<file path="config.mk">
export PLATFORM = asap7
export DESIGN_NAME = krnl_cam_rtl_seq_flat
export DESIGN_NICKNAME = d
export VERILOG_FILES = /design/src/rtl/krnl_cam_pkg.sv /design/src/rtl/krnl_cam_rtl_seq_if.sv /design/src/rtl/krnl_cam_rtl_hdr_decode.sv /design/src/rtl/krnl_cam_rtl_seq.sv /design/src/flat_wrapper.sv
export SDC_FILE = /design/constraint.sdc
export NUM_CORES = 1
export LEC_CHECK = 0
export ABC_CLOCK_PERIOD_IN_PS = 345
export BUFFER_PORTS_ARGS = -buffer_cell BUFx2_ASAP7_75t_R
export CAP_MARGIN = 15
export CORE_AREA = 1 1 36.1 36.3
export CORNER = TC
export DETAILED_ROUTE_END_ITERATION = 10
export DIE_AREA = 0 0 37.1 37.3
export PLACE_DENSITY_LB_ADDON = 0.2
export RECOVER_POWER = 50
export SLEW_MARGIN = 20
export SYNTH_ARGS = -nofsm -noshare
export SYNTH_HDL_FRONTEND = slang
export SYNTH_SLANG_ARGS = --single-unit
</file>
<file path="constraint.sdc">
# times in ps, capacitances in fF
create_clock -name aclk -period 345 [get_ports aclk]
set_clock_uncertainty 10 [all_clocks]
set_input_delay 51.75 -clock aclk [delete_from_list [all_inputs] [get_ports aclk]]
set_output_delay 51.75 -clock aclk [all_outputs]
set_load 10 [all_outputs]
</file>
<file path="src/rtl/krnl_cam_pkg.sv">
// krnl_cam_pkg: shared state codes and header field positions for the CAM kernel
package krnl_cam_pkg;
    localparam int ST_W    = 3;
    localparam int OPC_LSB = 0;
    localparam int CNT_LSB = 32;
    localparam int CNT_MSB = 61;
    localparam int IDX_LSB = 64;

    typedef enum logic [ST_W-1:0] {
        IDLE       = 3'd0,
        UPDATE_ALL = 3'd1,
        SEARCH     = 3'd2,
        UPDATE_ONE = 3'd3
    } state_t;

    function automatic logic is_data(state_t s);
        return s != IDLE;
    endfunction
endpackage

</file>
<file path="src/rtl/krnl_cam_rtl_seq_if.sv">
// krnl_cam_rtl_seq_if: input stream plus CAM-side payload/write bus of the sequencer
interface krnl_cam_rtl_seq_if #(
    parameter int C_DATA_WIDTH = 520,
    parameter int AW           = 7
);
    logic [C_DATA_WIDTH-1:0] s_tdata;
    logic                    s_tvalid;
    logic                    s_tready;
    logic [C_DATA_WIDTH-1:0] m_tdata;
    logic                    m_tvalid;
    logic                    m_tready;
    logic                    m_we;
    logic [AW-1:0]           m_waddr;
    logic                    m_last;

    modport master (
        output s_tdata, s_tvalid, m_tready,
        input  s_tready, m_tdata, m_tvalid, m_we, m_waddr, m_last
    );
    modport slave (
        input  s_tdata, s_tvalid, m_tready,
        output s_tready, m_tdata, m_tvalid, m_we, m_waddr, m_last
    );
endinterface

</file>
<file path="src/rtl/krnl_cam_rtl_hdr_decode.sv">
// krnl_cam_rtl_hdr_decode: combinational header check yielding next state, count and index
module krnl_cam_rtl_hdr_decode
    import krnl_cam_pkg::*;
#(
    parameter int C_DATA_WIDTH = 520,
    parameter int CAM_SIZE     = 128,
    parameter int CNT_WIDTH    = 30,
    localparam int AW          = $clog2(CAM_SIZE)
) (
    input  logic [C_DATA_WIDTH-1:0] hdr,
    output logic                    valid,
    output logic                    err,
    output state_t                  nxt,
    output logic [CNT_WIDTH-1:0]    cnt,
    output logic [AW-1:0]           idx
);
    logic [ST_W-1:0]      opc;
    logic [CNT_WIDTH-1:0] n;
    logic                 unused_bits;

    assign unused_bits = ^hdr;

    always_comb begin
        opc   = hdr[OPC_LSB +: ST_W];
        n     = hdr[CNT_LSB +: CNT_WIDTH];
        valid = (opc == UPDATE_ONE) || ((opc == UPDATE_ALL || opc == SEARCH) && n != '0);
        err   = !valid;
        nxt   = valid ? state_t'(opc) : IDLE;
        // UPDATE_ONE always carries exactly one payload word regardless of N
        cnt   = (opc == UPDATE_ONE) ? CNT_WIDTH'(1) : n;
        idx   = hdr[IDX_LSB +: AW];
    end
endmodule

</file>
<file path="src/rtl/krnl_cam_rtl_seq.sv">
// krnl_cam_rtl_seq: parses stream headers and steers payload to the CAM as writes or search keys
module krnl_cam_rtl_seq
    import krnl_cam_pkg::*;
#(
    parameter int C_DATA_WIDTH  = 520,
    parameter int CAM_SIZE      = 128,
    parameter int OP_CODE_WIDTH = 3,
    parameter int CNT_WIDTH     = 30,
    localparam int AW           = $clog2(CAM_SIZE)
) (
    input  logic                     aclk,
    input  logic                     areset,
    krnl_cam_rtl_seq_if.slave        bus,
    output logic [OP_CODE_WIDTH-1:0] state,
    output logic [OP_CODE_WIDTH-1:0] state_pulse,
    output logic                     update_all_end,
    output logic                     search_end,
    output logic [15:0]              err_cnt
);
    state_t               st, st_d, pulse_q, dec_nxt;
    logic [CNT_WIDTH-1:0] rem, ptr, dec_cnt;
    logic [AW-1:0]        idx_q, dec_idx;
    logic                 dec_valid, dec_err, uae_q, se_q;
    logic                 idle, drop, hs, hdr_ok, hdr_bad, pay, fin;

    krnl_cam_rtl_hdr_decode #(
        .C_DATA_WIDTH(C_DATA_WIDTH),
        .CAM_SIZE    (CAM_SIZE),
        .CNT_WIDTH   (CNT_WIDTH)
    ) u_dec (
        .hdr  (bus.s_tdata),
        .valid(dec_valid),
        .err  (dec_err),
        .nxt  (dec_nxt),
        .cnt  (dec_cnt),
        .idx  (dec_idx)
    );

    always_comb begin
        idle         = !is_data(st);
        // UPDATE_ALL words past the last CAM entry are swallowed locally
        drop         = st == UPDATE_ALL && ptr >= CNT_WIDTH'(CAM_SIZE);
        bus.s_tready = idle || drop || bus.m_tready;
        bus.m_tvalid = !idle && !drop && bus.s_tvalid;
        bus.m_tdata  = bus.s_tdata;
        bus.m_we     = st == UPDATE_ALL || st == UPDATE_ONE;
        bus.m_waddr  = st == UPDATE_ALL ? ptr[AW-1:0] : st == UPDATE_ONE ? idx_q : '0;
        bus.m_last   = !idle && rem == CNT_WIDTH'(1);
        hs           = bus.s_tvalid && bus.s_tready;
        hdr_ok       = idle && hs && dec_valid;
        hdr_bad      = idle && hs && dec_err;
        pay          = !idle && hs;
        fin          = pay && rem == CNT_WIDTH'(1);
        st_d         = hdr_ok ? dec_nxt : fin ? IDLE : st;
    end

    always_ff @(posedge aclk) begin
        if (areset) st <= IDLE;
        else        st <= st_d;
    end

    always_ff @(posedge aclk) begin
        if (areset) begin
            pulse_q <= IDLE;
            rem     <= '0;
            ptr     <= '0;
            idx_q   <= '0;
            uae_q   <= 1'b0;
            se_q    <= 1'b0;
            err_cnt <= '0;
        end else begin
            pulse_q <= hdr_ok ? dec_nxt : IDLE;
            uae_q   <= fin && st == UPDATE_ALL;
            se_q    <= fin && st == SEARCH;
            if (hdr_ok) begin
                rem   <= dec_cnt;
                ptr   <= '0;
                idx_q <= dec_idx;
            end else if (pay) begin
                rem <= rem - CNT_WIDTH'(1);
                ptr <= ptr + CNT_WIDTH'(1);
            end
            if (hdr_bad && err_cnt != 16'hFFFF) err_cnt <= err_cnt + 16'd1;
        end
    end

    assign state          = OP_CODE_WIDTH'(st);
    assign state_pulse    = OP_CODE_WIDTH'(pulse_q);
    assign update_all_end = uae_q;
    assign search_end     = se_q;
endmodule

</file>
<file path="src/flat_wrapper.sv">
// flat-port wrapper written by rule: the top's interface ports become plain ports
module krnl_cam_rtl_seq_flat import krnl_cam_pkg::*;
#(
    parameter int C_DATA_WIDTH  = 520,
    parameter int CAM_SIZE      = 128,
    parameter int OP_CODE_WIDTH = 3,
    parameter int CNT_WIDTH     = 30,
    localparam int AW           = $clog2(CAM_SIZE)
)
  (aclk, areset, state, state_pulse, update_all_end, search_end, err_cnt, bus_s_tdata, bus_s_tvalid, bus_m_tready, bus_s_tready, bus_m_tdata, bus_m_tvalid, bus_m_we, bus_m_waddr, bus_m_last);
  krnl_cam_rtl_seq_if #(.C_DATA_WIDTH(C_DATA_WIDTH), .AW((7))) bus_i ();
  input  logic aclk;
  input  logic areset;
  output logic [OP_CODE_WIDTH-1:0] state;
  output logic [OP_CODE_WIDTH-1:0] state_pulse;
  output logic update_all_end;
  output logic search_end;
  output logic [15:0] err_cnt;
  input wire logic [$bits(bus_i.s_tdata)-1:0] bus_s_tdata;
  input wire logic [$bits(bus_i.s_tvalid)-1:0] bus_s_tvalid;
  input wire logic [$bits(bus_i.m_tready)-1:0] bus_m_tready;
  output wire logic [$bits(bus_i.s_tready)-1:0] bus_s_tready;
  output wire logic [$bits(bus_i.m_tdata)-1:0] bus_m_tdata;
  output wire logic [$bits(bus_i.m_tvalid)-1:0] bus_m_tvalid;
  output wire logic [$bits(bus_i.m_we)-1:0] bus_m_we;
  output wire logic [$bits(bus_i.m_waddr)-1:0] bus_m_waddr;
  output wire logic [$bits(bus_i.m_last)-1:0] bus_m_last;
  assign bus_i.s_tdata = bus_s_tdata;
  assign bus_i.s_tvalid = bus_s_tvalid;
  assign bus_i.m_tready = bus_m_tready;
  assign bus_s_tready = bus_i.s_tready;
  assign bus_m_tdata = bus_i.m_tdata;
  assign bus_m_tvalid = bus_i.m_tvalid;
  assign bus_m_we = bus_i.m_we;
  assign bus_m_waddr = bus_i.m_waddr;
  assign bus_m_last = bus_i.m_last;
  krnl_cam_rtl_seq #(.C_DATA_WIDTH(C_DATA_WIDTH), .CAM_SIZE(CAM_SIZE), .OP_CODE_WIDTH(OP_CODE_WIDTH), .CNT_WIDTH(CNT_WIDTH)) u_core (.aclk(aclk), .areset(areset), .bus(bus_i), .state(state), .state_pulse(state_pulse), .update_all_end(update_all_end), .search_end(search_end), .err_cnt(err_cnt));
endmodule
</file>
Word level (Yosys, flattened, before mapping)

Cells that the tools add are included.
W data, S select, Z words.

Register bits: 91
Input bits: 524
Output and inout port bits: 555
Word-level logic and storage cells: 57

$add $sub $neg: 3
$lt $le $gt $ge: 1
Equal/unequal tests: 8
Multiplexer cells: 8
Bitwise logic cells: 1
Reduce and logical (&&, ||, !) cells: 28

Operators by type and width:

| operator                | count |
|---|---|
| $mux W30                | 3 |
| $add A30 B1 Y30 const B | 1 |
| $eq A30 B1 Y1 const B   | 1 |
| $ge A30 B8 Y1 const B   | 1 |
| $reduce_bool A30 Y1     | 1 |
| $sub A30 B1 Y30 const B | 1 |
| $add A16 B1 Y16 const B | 1 |
| $ne A16 B16 Y1 const B  | 1 |
| $logic_and A1 B1 Y1     | 14 |
| $mux W7                 | 2 |
| $eq A3 B2 Y1 const B    | 4 |
| $mux W3                 | 3 |
| $eq A3 B1 Y1 const B    | 2 |
| $logic_or A1 B1 Y1      | 5 |
| $reduce_bool A2 Y1      | 2 |
| $reduce_or A2 Y1        | 2 |
| $logic_not A1 Y1        | 3 |
| $reduce_bool A3 Y1      | 1 |
| $not A1 Y1              | 1 |

Logic depth before layout (Yosys ltp)

Gate-level depths: netlist (run 1).

Depth in word-level cells: 9
Gate-level depth with buffers: 9
Mapped depth without buffers: 6

Cells and area by module

A second synthesis (run 1) with hierarchy kept.

Cell total of the unflattened synthesis: 1127
Area total of the unflattened synthesis: 112.397 sq um

Modules (own cells, without submodules):

| module                  | instances | cells each | area an instance (sq um) | sequential area each (sq um) |
|---|---|---|---|---|
| krnl_cam_rtl_seq        | 1         | 1065       | 106.769                  | 26.536 |
| krnl_cam_rtl_hdr_decode | 1         | 62         | 5.628                    | 0.000 |

Worst setup path before layout (run 1)

Ideal clock, no wire load.

Kind: register to register
Start: register u_core.err_cnt[3]
End: register u_core.err_cnt[2]
Library setup time: 6.8 ps
Arrival: 320.0 ps
Data required time: 328.2 ps
Path slack: 8.2 ps
Stages on the path, launching flop included: 8
Buffers on the path: 1
Clock period less this slack: 336.8 ps
Cell sequence: DFFHQNx1 INVx1 AND5x1 AO31x2 AOI21x1 BUFx3 AO21x1 OA211x2

Longest elaborated chain between the ends: 2

Ends and longest elaborated chain:

| element                | RTL line               | RTL |
|---|---|---|
| start, declared        | krnl_cam_rtl_seq.sv:18 | `output logic [15:0] err_cnt` |
| start signal, assigned | krnl_cam_rtl_seq.sv:83 | `if (hdr_bad && err_cnt != 16'hFFFF) err_cnt <= err_cnt + 16'd1;` |
| $ne A16 B16 Y1         | krnl_cam_rtl_seq.sv:83 |  |
| $logic_and A1 B1 Y1    | krnl_cam_rtl_seq.sv:83 |  |

No other way between the ends.
A chain may end at the register's enable or synchronous reset.

Worst setup path after layout (run 1)

Start: register u_core.st[0], in the netlist u_core.state[0]
End: output bus_m_last

Longest elaborated chain between the ends: 2

Ends and longest elaborated chain:

| element                | RTL line               | RTL |
|---|---|---|
| start, declared        | krnl_cam_rtl_seq.sv:20 | `state_t st, st_d, pulse_q, dec_nxt;` |
| start signal, assigned | krnl_cam_rtl_seq.sv:59 | `else st <= st_d;` |
| $reduce_bool A3 Y1     | krnl_cam_pkg.sv:17     | `return s != IDLE;` |
| $logic_and A1 B1 Y1    | krnl_cam_rtl_seq.sv:48 | `bus.m_last = !idle && rem == CNT_WIDTH'(1);` |
| end, declared          | flat_wrapper.sv:27     | `output wire logic [$bits(bus_i.m_last)-1:0] bus_m_last;` |

No other way between the ends.

==> metrics.csv, run 1 <==
stage,metric,value,unit
run_status,status,"complete, but fails checks",
run_status,failing checks,setup timing,
power_and_ir_drop,internal power,612,uW
synth,"Avg Cell Area, Syn",0.101,sq um
critical_path,worst path cell trace,BUFx6f -> BUFx12f -> NAND2x2 -> AND4x1 -> AND4x2 -> BUFx6f,
synth,Yosys Warn Count,1,
detailed_routing,WL M3,1520,um
timing,"Hold Violations, Final",0,
synth,#FFs+latches synth,89,
placed_design,port buffer count,116,
grt,first-pass GRT wire length,5480,um
synth,share of synthesized area occupied by flip-flops and latches,0.230,
placed_design,post-DP HPWL,3470,um
timing,final setup TNS,-7.49,ps
critical_path,r2r worst-path depth,7,
die,IO Pins,1079,
synth,Netlist cell types,40,
critical_path,"Buf+Inv Stages, Crit Path",3,
critical_path,Crit Path Category,flip-flop to output pin,
timing,period utilization,1.02,
detailed_routing,drt wl/cell,3.76,um
critical_path,startpoint types,flip-flop,
detailed_routing,Residual DRC,0,
die,Die Area,1380,sq um
cts,number of buffers created by CTS,9,
critical_path,CP required,283,ps
cts,CTS tree,done,
detailed_routing,TritonRoute pass-1 iters,3,
timing,RSZ-0062 raised after global routing,yes,
power_and_ir_drop,Switching Share,0.328,
synth,Main synth FF type,DFFHQNx1,
critical_path,Critical-path top delay cell,DFFHQNx1,
layout,Layout Cells excl Fill,1151,
timing,FMAX,2.84,GHz
cts,H-tree levels,3,
die,CORE AREA,1230,sq um
synth,Yosys top cell by area,BUFx2,
placed_design,placed insts,1105,
detailed_routing,via count,7802,
detailed_routing,DRT M2 WL,1460,um
timing,setup ws final,-7.49,ps
grt,grt ovf,0,
critical_path,number of cells on the critical path,6,
timing,final setup fails,1,
run,maximum capacitance violations,0,
placed_design,Area after DPL,99.6,sq um
synth,cell count after synthesis,1114,
hold_path,Worst Hold Class,input port to flip-flop,
die,Die Wd,37.1,um
synth,asr flop ratio synth,0,
timing,slew margin rel.,0.703,
power_and_ir_drop,Sequential Power Share,0.365,
detailed_routing,Final ANT Viol Nets,0,
cts,clock buffer depth,2,
critical_path,critical-path maximum fanout,2,
synth,share of the synthesized area in the top cell type,0.345,
layout,Antenna Diode Count,0,
critical_path,"Largest stage delay, worst path",64,ps
power_and_ir_drop,Clock power frac,0.334,
critical_path,Most common cell on crit path,BUFx6f,
die,Row Count,130,
timing,max-slew violations,0,
grt,largest net degree at the start of global routing,37,
grt,Tot GR Track Use,0.0353,
detailed_routing,routed vias/inst,6.78,
timing,Worst Max-Slew Pin Slew,94.9,ps
cts,clk sink count,89,
die,Starting Density,0.0919,
detailed_routing,Post-Route WL,4330,um
power_and_ir_drop,worst vdd ir,2.18,mV
hold_path,Worst Hold Depth,2,
power_and_ir_drop,combinational group share of total power,0.302,
grt,vias in the first global route,7380,
synth,cell area after synthesis,113,sq um
layout,share of layout cells above drive strength 1,0.465,
layout,post-route cell area,107,sq um
cts,Clock Pin Slew Worst Setup and Hold Paths,22,ps
detailed_routing,M4 wire len,559,um
critical_path,CP endpoint kind,output pin,
cts,Clock Latency Late Sink,64,ps
power_and_ir_drop,LEAKAGE,102,nW
die,Die Height,37.3,um
cts,Clock Tree Root,BUFx8,
synth,synth top area cells,"BUFx2 34%, DFFHQNx1 23%, AND3x1 3.8%",
layout,area delta synth->final,-5.73,%
placed_design,GP Congestion,0.512,
layout,Layout Nets,1344,
power_and_ir_drop,sw power,298,uW
detailed_routing,initial DRC count,108,
power_and_ir_drop,total power per unit cell area,8540,nW/um^2
timing,Tmin final,352,ps
critical_path,"Data arrival, critical path",291,ps
critical_path,Top Family by Delay on Critical Path,simple AND/OR/NAND/NOR gates,
layout,post-route core utilization,0.0867,
## power groups by stage
stage	combinational [mW]	clock, mW	sequential, mW
after floorplan	0.610	0	0.346
after global placement	0.265	0	0.345
after detailed placement	0.265	0	0.344
after CTS	0.276	0.312	0.332
after global routing	0.289	0.323	0.332
final	0.275	0.304	0.332
## path summary, 6_finish.rpt
path / start / end / slack, ps
hold / removal: bus_s_tdata[1] / u_core.state_pulse[1]$_SDFF_PP0_ / 10
setup / recovery: u_core.state[0]$_SDFFE_PP0P_ / bus_m_last / -7
hold reg to reg: u_core.err_cnt[15]$_SDFFE_PP0P_ / u_core.err_cnt[15]$_SDFFE_PP0P_ / 47
setup reg to reg: u_core.ptr[9]$_SDFFE_PP0P_ / u_core.ptr[25]$_SDFFE_PP0P_ / 7
## cells in the final DEF (no fill, tap or decap), types with 18 or more instances in the layout
master    instances
BUFx3           113
NOR2x1           25
DFFHQNx1         89
OR4x1            22
AO21x1           34
OR3x1            30
BUFx2           114
AND3x1           47
OA211x2          18
AND4x1           19
NAND2x1          35
INVx1            65
AND2x2           30
## stage by stage
stage               worst slack (ps)  total power, mW  hold WS (ps)
finish                         -7.49            0.910          9.57
global route                   -24.2            0.944          5.86
CTS                            -17.7            0.920          6.10
detailed placement             -14.8            0.610          47.1
global placement               -16.7            0.610          46.7
floorplan                       8.24            0.956          44.9
## cells by family (layout without fill, tap and decap cells)
family                 after synthesis  count (layout)  synth area share
buffers and inverters              616             325             0.385
AO/OA/AOI/OAI                      131             132             0.139
flip-flops                          89              89             0.230
other                                1               2          0.000387
XOR/XNOR                            16              16            0.0227
AND/OR/NAND/NOR                    261             261             0.223
## final cells by class
| type | count | area [sq um] |
|---|---|---|
| Clock buffer | 12 | 2.65 |
| Sequential cell | 89 | 26.0 |
| Multi-Input combinational cell | 409 | 43.9 |
| Clock inverter | 4 | 0.816 |
| Tie cell | 2 | 0.0875 |
| Inverter | 67 | 3.11 |
| Fill cell | 4606 | 1120 |
| Timing Repair Buffer | 242 | 20.6 |
| Tap cell | 326 | 9.51 |
## worst register-to-register path, delay by kind of cell, from the launching register on
family	cells	stage delay, ps
xor+xnor	1	36
simple gates	5	201
buf+inv	1	25
flops	1	55
## layer usage
metal	track usage	vias to the layer above	part of all wire
M1	-	2589	-
M2	0.0636	3686	0.34
M3	0.0531	472	0.35
M4	0.0234	693	0.13
M5	0.0225	316	0.11
M6	0.0181	46	0.047
M7	0.00743	-	0.024
## timing repair
action / in CTS / in global routing
endpoints found under the setup margin: 3 / 31
cloned: 0 / 2
hold buffers: 7 / 0
setup buffers: 10 / 12
pin swaps: 16 / 9
resized for setup: 23 / 11
hold endpoints to repair: 7 / 0
## cells in the mapped netlist (5+ instances only)
master / n
OAI21x1: 12
XOR2x2: 6
AO222x2: 5
DFFHQNx1: 89
AND2x2: 32
OR2x2: 15
AOI211x1: 8
OR3x1: 31
AO22x1: 8
AND4x1: 21
AOI21x1: 8
AO221x1: 6
AND5x1: 9
INVx1: 65
XNOR2x2: 10
NAND2x1: 37
NOR2x1: 25
OA211x2: 18
AO21x1: 34
AND3x1: 49
OA21x2: 15
OR5x1: 6
AO31x2: 5
BUFx3: 9
BUFx2: 535
AO32x1: 10
OR4x1: 22
## flip-flops by register name, indices dropped and copies added, names as in the netlist
name                   count
u_core.state               2
u_core.ptr                30
u_core.state_pulse         2
u_core.idx_q               7
u_core.err_cnt            16
u_core.rem                30
u_core.search_end          1
u_core.update_all_end      1
Power figures use the tool's default switching activity.
==> run 2, diff against run 1 <==
--- a/config.mk
+++ b/config.mk
@@ -18,3 +18,4 @@
 export SYNTH_ARGS = -nofsm -noshare
 export SYNTH_HDL_FRONTEND = slang
 export SYNTH_SLANG_ARGS = --single-unit
+export TNS_END_PERCENT = 20
==> metrics.csv, run 2 (same netlist as run 1, synthesis figures left out) <==
stage,metric,value,unit
timing,max-slew violations,0,
grt,vias in the first global route,7373,
timing,WHS,9.68,ps
timing,Tmin final,353,ps
critical_path,CP required,283,ps
critical_path,"Data arrival, critical path",291,ps
critical_path,CP endpoint kind,output pin,
placed_design,post-DP HPWL,3470,um
die,CORE AREA,1230,sq um
detailed_routing,via count,7773,
power_and_ir_drop,LEAKAGE,102,nW
layout,post-route cell area,106,sq um
power_and_ir_drop,total power per unit cell area,8550,nW/um^2
detailed_routing,routed vias/inst,6.80,
placed_design,GP Congestion,0.512,
die,Die Height,37.3,um
timing,final setup fails,1,
cts,clock buffer depth,2,
power_and_ir_drop,worst vdd ir,2.18,mV
layout,Layout Nets,1336,
cts,Clock Tree Root,BUFx8,
die,Die Wd,37.1,um
placed_design,port buffer count,116,
detailed_routing,Post-Route WL,4300,um
cts,Clock Pin Slew Worst Setup and Hold Paths,22,ps
detailed_routing,DRT M2 WL,1450,um
cts,H-tree levels,3,
detailed_routing,WL M3,1510,um
critical_path,Crit Path Category,flip-flop to output pin,
detailed_routing,M4 wire len,556,um
placed_design,placed insts,1105,
cts,CTS tree,done,
placed_design,"worst slack, placed",-14.8,ps
timing,Worst Max-Slew Pin Slew,92.4,ps
layout,Layout Cells excl Fill,1143,
grt,Tot GR Track Use,0.0353,
placed_design,Area after DPL,99.6,sq um
layout,"commonest cells after routing, fill and taps aside","114 x BUFx2, 100 x BUFx3, 89 x DFFHQNx1",
timing,slew margin rel.,0.711,
grt,largest net degree at the start of global routing,37,
cts,Clock Latency Late Sink,64,ps
timing,setup ws final,-7.94,ps
detailed_routing,TritonRoute pass-1 iters,3,
die,IO Pins,1079,
critical_path,startpoint types,flip-flop,
detailed_routing,Final ANT Viol Nets,0,
timing,RSZ-0062 raised after global routing,yes,
grt,first-pass GRT wire length,5470,um
layout,top flop regs,"u_core.ptr (30), u_core.rem (30), u_core.err_cnt (16)",
critical_path,critical-path maximum fanout,2,
grt,grt ovf,0,
detailed_routing,initial DRC count,104,
timing,period utilization,1.02,
timing,"Hold Violations, Final",0,
die,Row Count,130,
layout,Antenna Diode Count,0,
run_status,status,"complete, but fails checks",
detailed_routing,drt wl/cell,3.76,um
layout,area delta synth->final,-6.00,%
cts,number of buffers created by CTS,9,
die,Starting Density,0.0919,
timing,FMAX,2.83,GHz
detailed_routing,Residual DRC,0,
layout,share of layout cells above drive strength 1,0.460,
hold_path,Worst Hold Class,input port to flip-flop,
run_status,failing checks,setup timing,
cts,clk sink count,89,
layout,"commonest non-fill, non-tap cell in the layout",BUFx2,
die,Die Area,1380,sq um
timing,final setup TNS,-7.94,ps
run,maximum capacitance violations,0,
-- run 2: changes by cell type in the layout (fill, tap and decap cells not counted) --
| cell | delta |
|---|---|
| BUFx3 | -13 |
| BUFx4f | -2 |
| OA21x2 | -1 |
| BUFx6f | +8 |
-- run 2: per-stage QoR --
step | utilization | power, mW
after floorplan | - | 0.956
after global placement | 0.0809 | 0.610
after detailed placement | 0.0809 | 0.610
after CTS | 0.0853 | 0.919
after global routing | 0.0864 | 0.942
final | 0.0864 | 0.909
-- run 2: power breakdown --
group | switching, mW | total (mW) | internal [mW]
Clock | 0.137 | 0.303 | 0.166
Combinational | 0.151 | 0.273 | 0.122
Sequential | 0.00966 | 0.332 | 0.322
Total | 0.298 | 0.909 | 0.611
-- run 2: layout make-up --
type,count,area (sq um)
tie cells,2,0.0875
clock inverters,4,0.816
flip-flops and latches,89,26.0
fillers,4592,1120
repair buffers,235,20.4
clock buffers,12,2.65
multi-input cells,408,43.8
inverters,67,3.11
well taps,326,9.51
-- run 2: routing by layer --
| metal | track usage | part of all wire | vias to the layer above |
|---|---|---|---|
| M1 | - | - | 2571 |
| M2 | 0.0631 | 0.34 | 3687 |
| M3 | 0.0530 | 0.35 | 464 |
| M4 | 0.0239 | 0.13 | 691 |
| M5 | 0.0225 | 0.11 | 312 |
| M6 | 0.0181 | 0.047 | 48 |
| M7 | 0.00743 | 0.024 | - |
-- run 2: path summary, 6_finish.rpt --
kind	to	start	slack (ps)	cells after the start
worst max-delay path	bus_m_last	u_core.state[0]$_SDFFE_PP0P_	-8	6
worst max register to register	u_core.rem[23]$_SDFFE_PP0P_	u_core.rem[12]$_SDFFE_PP0P_	8	8
worst min register to register	u_core.err_cnt[15]$_SDFFE_PP0P_	u_core.err_cnt[15]$_SDFFE_PP0P_	47	1
worst min-delay path	u_core.state_pulse[1]$_SDFF_PP0_	bus_s_tdata[1]	10	2
-- run 2: repair_timing --
action                                  CTS  global route
hold buffers                              7             0
gates cloned                              0             1
gates resized for setup                  20            25
pin swaps                                10            14
endpoints found under the setup margin    3            22
hold endpoints to repair                  7             0
setup buffers                             8             6
-- run 2: critical path, stage by stage (launching register included) --
cell and delay, ps:
DFFHQNx1 65, BUFx6f 28, BUFx12f 18, NAND2x2 10
AND4x1 30, AND4x2 45, BUFx6f 27
==> run 3, diff against run 2 <==
--- a/config.mk
+++ b/config.mk
@@ -5,13 +5,14 @@
 export SDC_FILE = /design/constraint.sdc
 export NUM_CORES = 1
 export LEC_CHECK = 0
+export ABC_AREA = 1
 export ABC_CLOCK_PERIOD_IN_PS = 345
 export BUFFER_PORTS_ARGS = -buffer_cell BUFx2_ASAP7_75t_R
 export CAP_MARGIN = 15
-export CORE_AREA = 1 1 36.1 36.3
+export CORE_AREA = 1 1 35.6 35.8
 export CORNER = TC
 export DETAILED_ROUTE_END_ITERATION = 10
-export DIE_AREA = 0 0 37.1 37.3
+export DIE_AREA = 0 0 36.6 36.8
 export PLACE_DENSITY_LB_ADDON = 0.2
 export RECOVER_POWER = 50
 export SLEW_MARGIN = 20
==> metrics.csv, run 3 <==
stage,metric,value,unit
placed_design,Area after DPL,118,sq um
synth,"Avg Cell Area, Syn",0.0998,sq um
critical_path,worst path cell trace,NAND2x1 -> NOR2x1 -> AND4x1 -> AND4x1 -> NAND2x2 -> INVx2 -> BUFx6f,
cts,clk sink count,89,
detailed_routing,drt wl/cell,3.08,um
power_and_ir_drop,Switching Share,0.372,
cts,H-tree levels,3,
cts,Clock Tree Root,BUFx8,
critical_path,Critical-path top delay cell,DFFHQNx1,
synth,Yosys Warn Count,1,
die,Die Height,36.8,um
detailed_routing,Residual DRC,0,
synth,cell area after synthesis,130,sq um
synth,cell count after synthesis,1304,
critical_path,critical-path maximum fanout,4,
timing,max-slew violations,0,
run,maximum capacitance violations,0,
critical_path,Crit Path Category,flip-flop to output pin,
power_and_ir_drop,total power per unit cell area,8050,nW/um^2
timing,FMAX,2.85,GHz
detailed_routing,top sig layer,M7,
grt,vias in the first global route,8052,
grt,largest net degree at the start of global routing,31,
layout,post-route cell area,125,sq um
layout,share of layout cells above drive strength 1,0.389,
die,Starting Density,0.109,
power_and_ir_drop,internal power,632,uW
detailed_routing,WL M3,1530,um
timing,WHS,13.9,ps
synth,most frequent cell after synthesis,BUFx2,
power_and_ir_drop,sw power,374,uW
layout,"commonest non-fill, non-tap cell in the layout",BUFx2,
layout,# fillers,4594,
cts,clock buffer depth,2,
die,CORE AREA,1190,sq um
critical_path,number of cells on the critical path,7,
hold_path,Worst Hold Class,input port to flip-flop,
placed_design,GP Congestion,0.507,
detailed_routing,TritonRoute pass-1 iters,4,
detailed_routing,DRT M2 WL,1400,um
critical_path,"Largest stage delay, worst path",67,ps
run_status,status,"complete, but fails checks",
synth,Netlist cell types,36,
cts,CTS tree,done,
synth,Main synth FF type,DFFHQNx1,
critical_path,CP endpoint kind,output pin,
timing,"Hold Violations, Final",0,
die,Die Wd,36.6,um
timing,Tmin final,351,ps
power_and_ir_drop,combinational group share of total power,0.359,
synth,share of synthesized area occupied by flip-flops and latches,0.199,
synth,share of the synthesized area in the top cell type,0.301,
power_and_ir_drop,worst vdd ir,2.20,mV
cts,Clock Pin Slew Worst Setup and Hold Paths,21,ps
critical_path,Top Family by Delay on Critical Path,simple AND/OR/NAND/NOR gates,
die,IO Pins,1079,
critical_path,Most common cell on crit path,AND4x1,
placed_design,placed insts,1303,
run_status,failing checks,setup timing,
detailed_routing,initial DRC count,124,
power_and_ir_drop,Clock power frac,0.306,
timing,setup ws final,-6.24,ps
placed_design,port buffer count,116,
layout,area delta synth->final,-3.98,%
critical_path,CP required,283,ps
critical_path,"Data arrival, critical path",289,ps
critical_path,r2r worst-path depth,13,
critical_path,"Buf+Inv Stages, Crit Path",2,
synth,#FFs+latches synth,89,
synth,synth top area cells,"BUFx2 30%, DFFHQNx1 20%, NAND2x1 6.9%",
detailed_routing,Final ANT Viol Nets,0,
power_and_ir_drop,LEAKAGE,114,nW
grt,Tot GR Track Use,0.0355,
critical_path,startpoint types,flip-flop,
synth,asr flop ratio synth,0,
detailed_routing,via count,8289,
timing,period utilization,1.02,
die,Row Count,128,
hold_path,Worst Hold Depth,2,
detailed_routing,routed vias/inst,6.20,
detailed_routing,Post-Route WL,4120,um
layout,top flop regs,"u_core.ptr (30), u_core.rem (30), u_core.err_cnt (16)",
cts,Clock Latency Late Sink,63,ps
timing,slew margin rel.,0.736,
layout,Layout Cells excl Fill,1337,
timing,Worst Max-Slew Pin Slew,84.6,ps
detailed_routing,M4 wire len,556,um
synth,leading cell types by count after synthesis,"537 x BUFx2, 102 x NAND2x1, 101 x NOR2x1, 96 x INVx1, 89 x DFFHQNx1",
timing,RSZ-0062 raised after global routing,yes,
layout,"commonest cells after routing, fill and taps aside","114 x BUFx2, 112 x BUFx3, 99 x NAND2x1, 99 x NOR2x1, 92 x INVx1",
synth,Yosys top cell by area,BUFx2,
grt,grt ovf,0,
layout,Antenna Diode Count,0,
cts,number of buffers created by CTS,9,
placed_design,post-DP HPWL,3360,um
timing,final setup fails,8,
layout,Layout Nets,1535,
power_and_ir_drop,Sequential Power Share,0.335,
grt,first-pass GRT wire length,5510,um
die,Die Area,1350,sq um
==> run 3: cell types whose count changed after synthesis, sizes merged, moves of 21 or more <==
cell and change:
AOI21 +65, INV +36, NAND2 +70, NOR2 +89, OAI21 +23, OR3 -23, OR4 -21, XOR2 +21
==> run 3: cells by family after synthesis <==
group	count (synthesis)	synth area share
buffers and inverters	656	0.350
other	1	0.000336
xor gates and xnor gates	31	0.0382
and+or+nand+nor	347	0.257
DFF	89	0.199
AOI/OAI and AO/OA	180	0.155
==> run 3: path summary, 6_finish.rpt <==
path	startpoint	endpoint	slack, ps
worst max-delay path	u_core.rem[24]$_SDFFE_PP0P_	bus_m_last	-6
worst min-delay path	areset	u_core.state[0]$_SDFFE_PP0P_	14
worst max register to register	u_core.state[0]$_SDFFE_PP0P_	u_core.rem[2]$_SDFFE_PP0P_	-3
worst min register to register	u_core.ptr[6]$_SDFFE_PP0P_	u_core.ptr[6]$_SDFFE_PP0P_	49
==> run 3: per-stage QoR <==
| stage | utilization | setup WS, ps | total power, mW | setup TNS (ps) |
|---|---|---|---|---|
| 2_1_floorplan | - | 3.73 | 1.04 | 0 |
| 3_3_place_gp | 0.0988 | -11.6 | 0.706 | -161 |
| 3_5_place_dp | 0.0988 | -11.9 | 0.705 | -161 |
| 4_1_cts | 0.104 | -24.9 | 1.02 | -224 |
| 5_1_grt | 0.105 | -24.8 | 1.05 | -614 |
| 6_report | 0.105 | -6.24 | 1.01 | -14.6 |
==> run 3: metal layers <==
metal | vias up | global-route usage
M1 | 2974 | -
M2 | 3885 | 0.0658
M3 | 474 | 0.0569
M4 | 628 | 0.0244
M5 | 316 | 0.0175
M6 | 12 | 0.0202
M7 | - | 0.00156
==> run 3: what timing repair did <==
item | CTS | global route
pin swaps | 11 | 5
endpoints found under the hold margin | 7 | 0
resized for setup | 21 | 13
endpoints found under the setup margin | 21 | 53
setup buffers | 3 | 8
hold buffers | 7 | 0
==> run 3: cell type report <==
| type | count | area, sq um | area share |
|---|---|---|---|
| clock buffers | 11 | 2.45 | 0.0196 |
| clock inverters | 5 | 1.66 | 0.0133 |
| inverters | 103 | 4.75 | 0.0380 |
| multi-input cells | 558 | 59.1 | 0.473 |
| flip-flops and latches | 89 | 26.0 | 0.208 |
| well taps | 321 | 9.36 | 0.0749 |
| tie cells | 2 | 0.0875 | 0.000700 |
| repair buffers | 248 | 21.6 | 0.173 |
==> run 3: power groups by stage <==
stage,Sequential (mW),Combinational [mW],Clock (mW)
3_5_place_dp,0.350,0.355,0
2_1_floorplan,0.351,0.687,0
5_1_grt,0.338,0.383,0.328
4_1_cts,0.337,0.363,0.319
3_3_place_gp,0.350,0.356,0
6_report,0.337,0.361,0.308
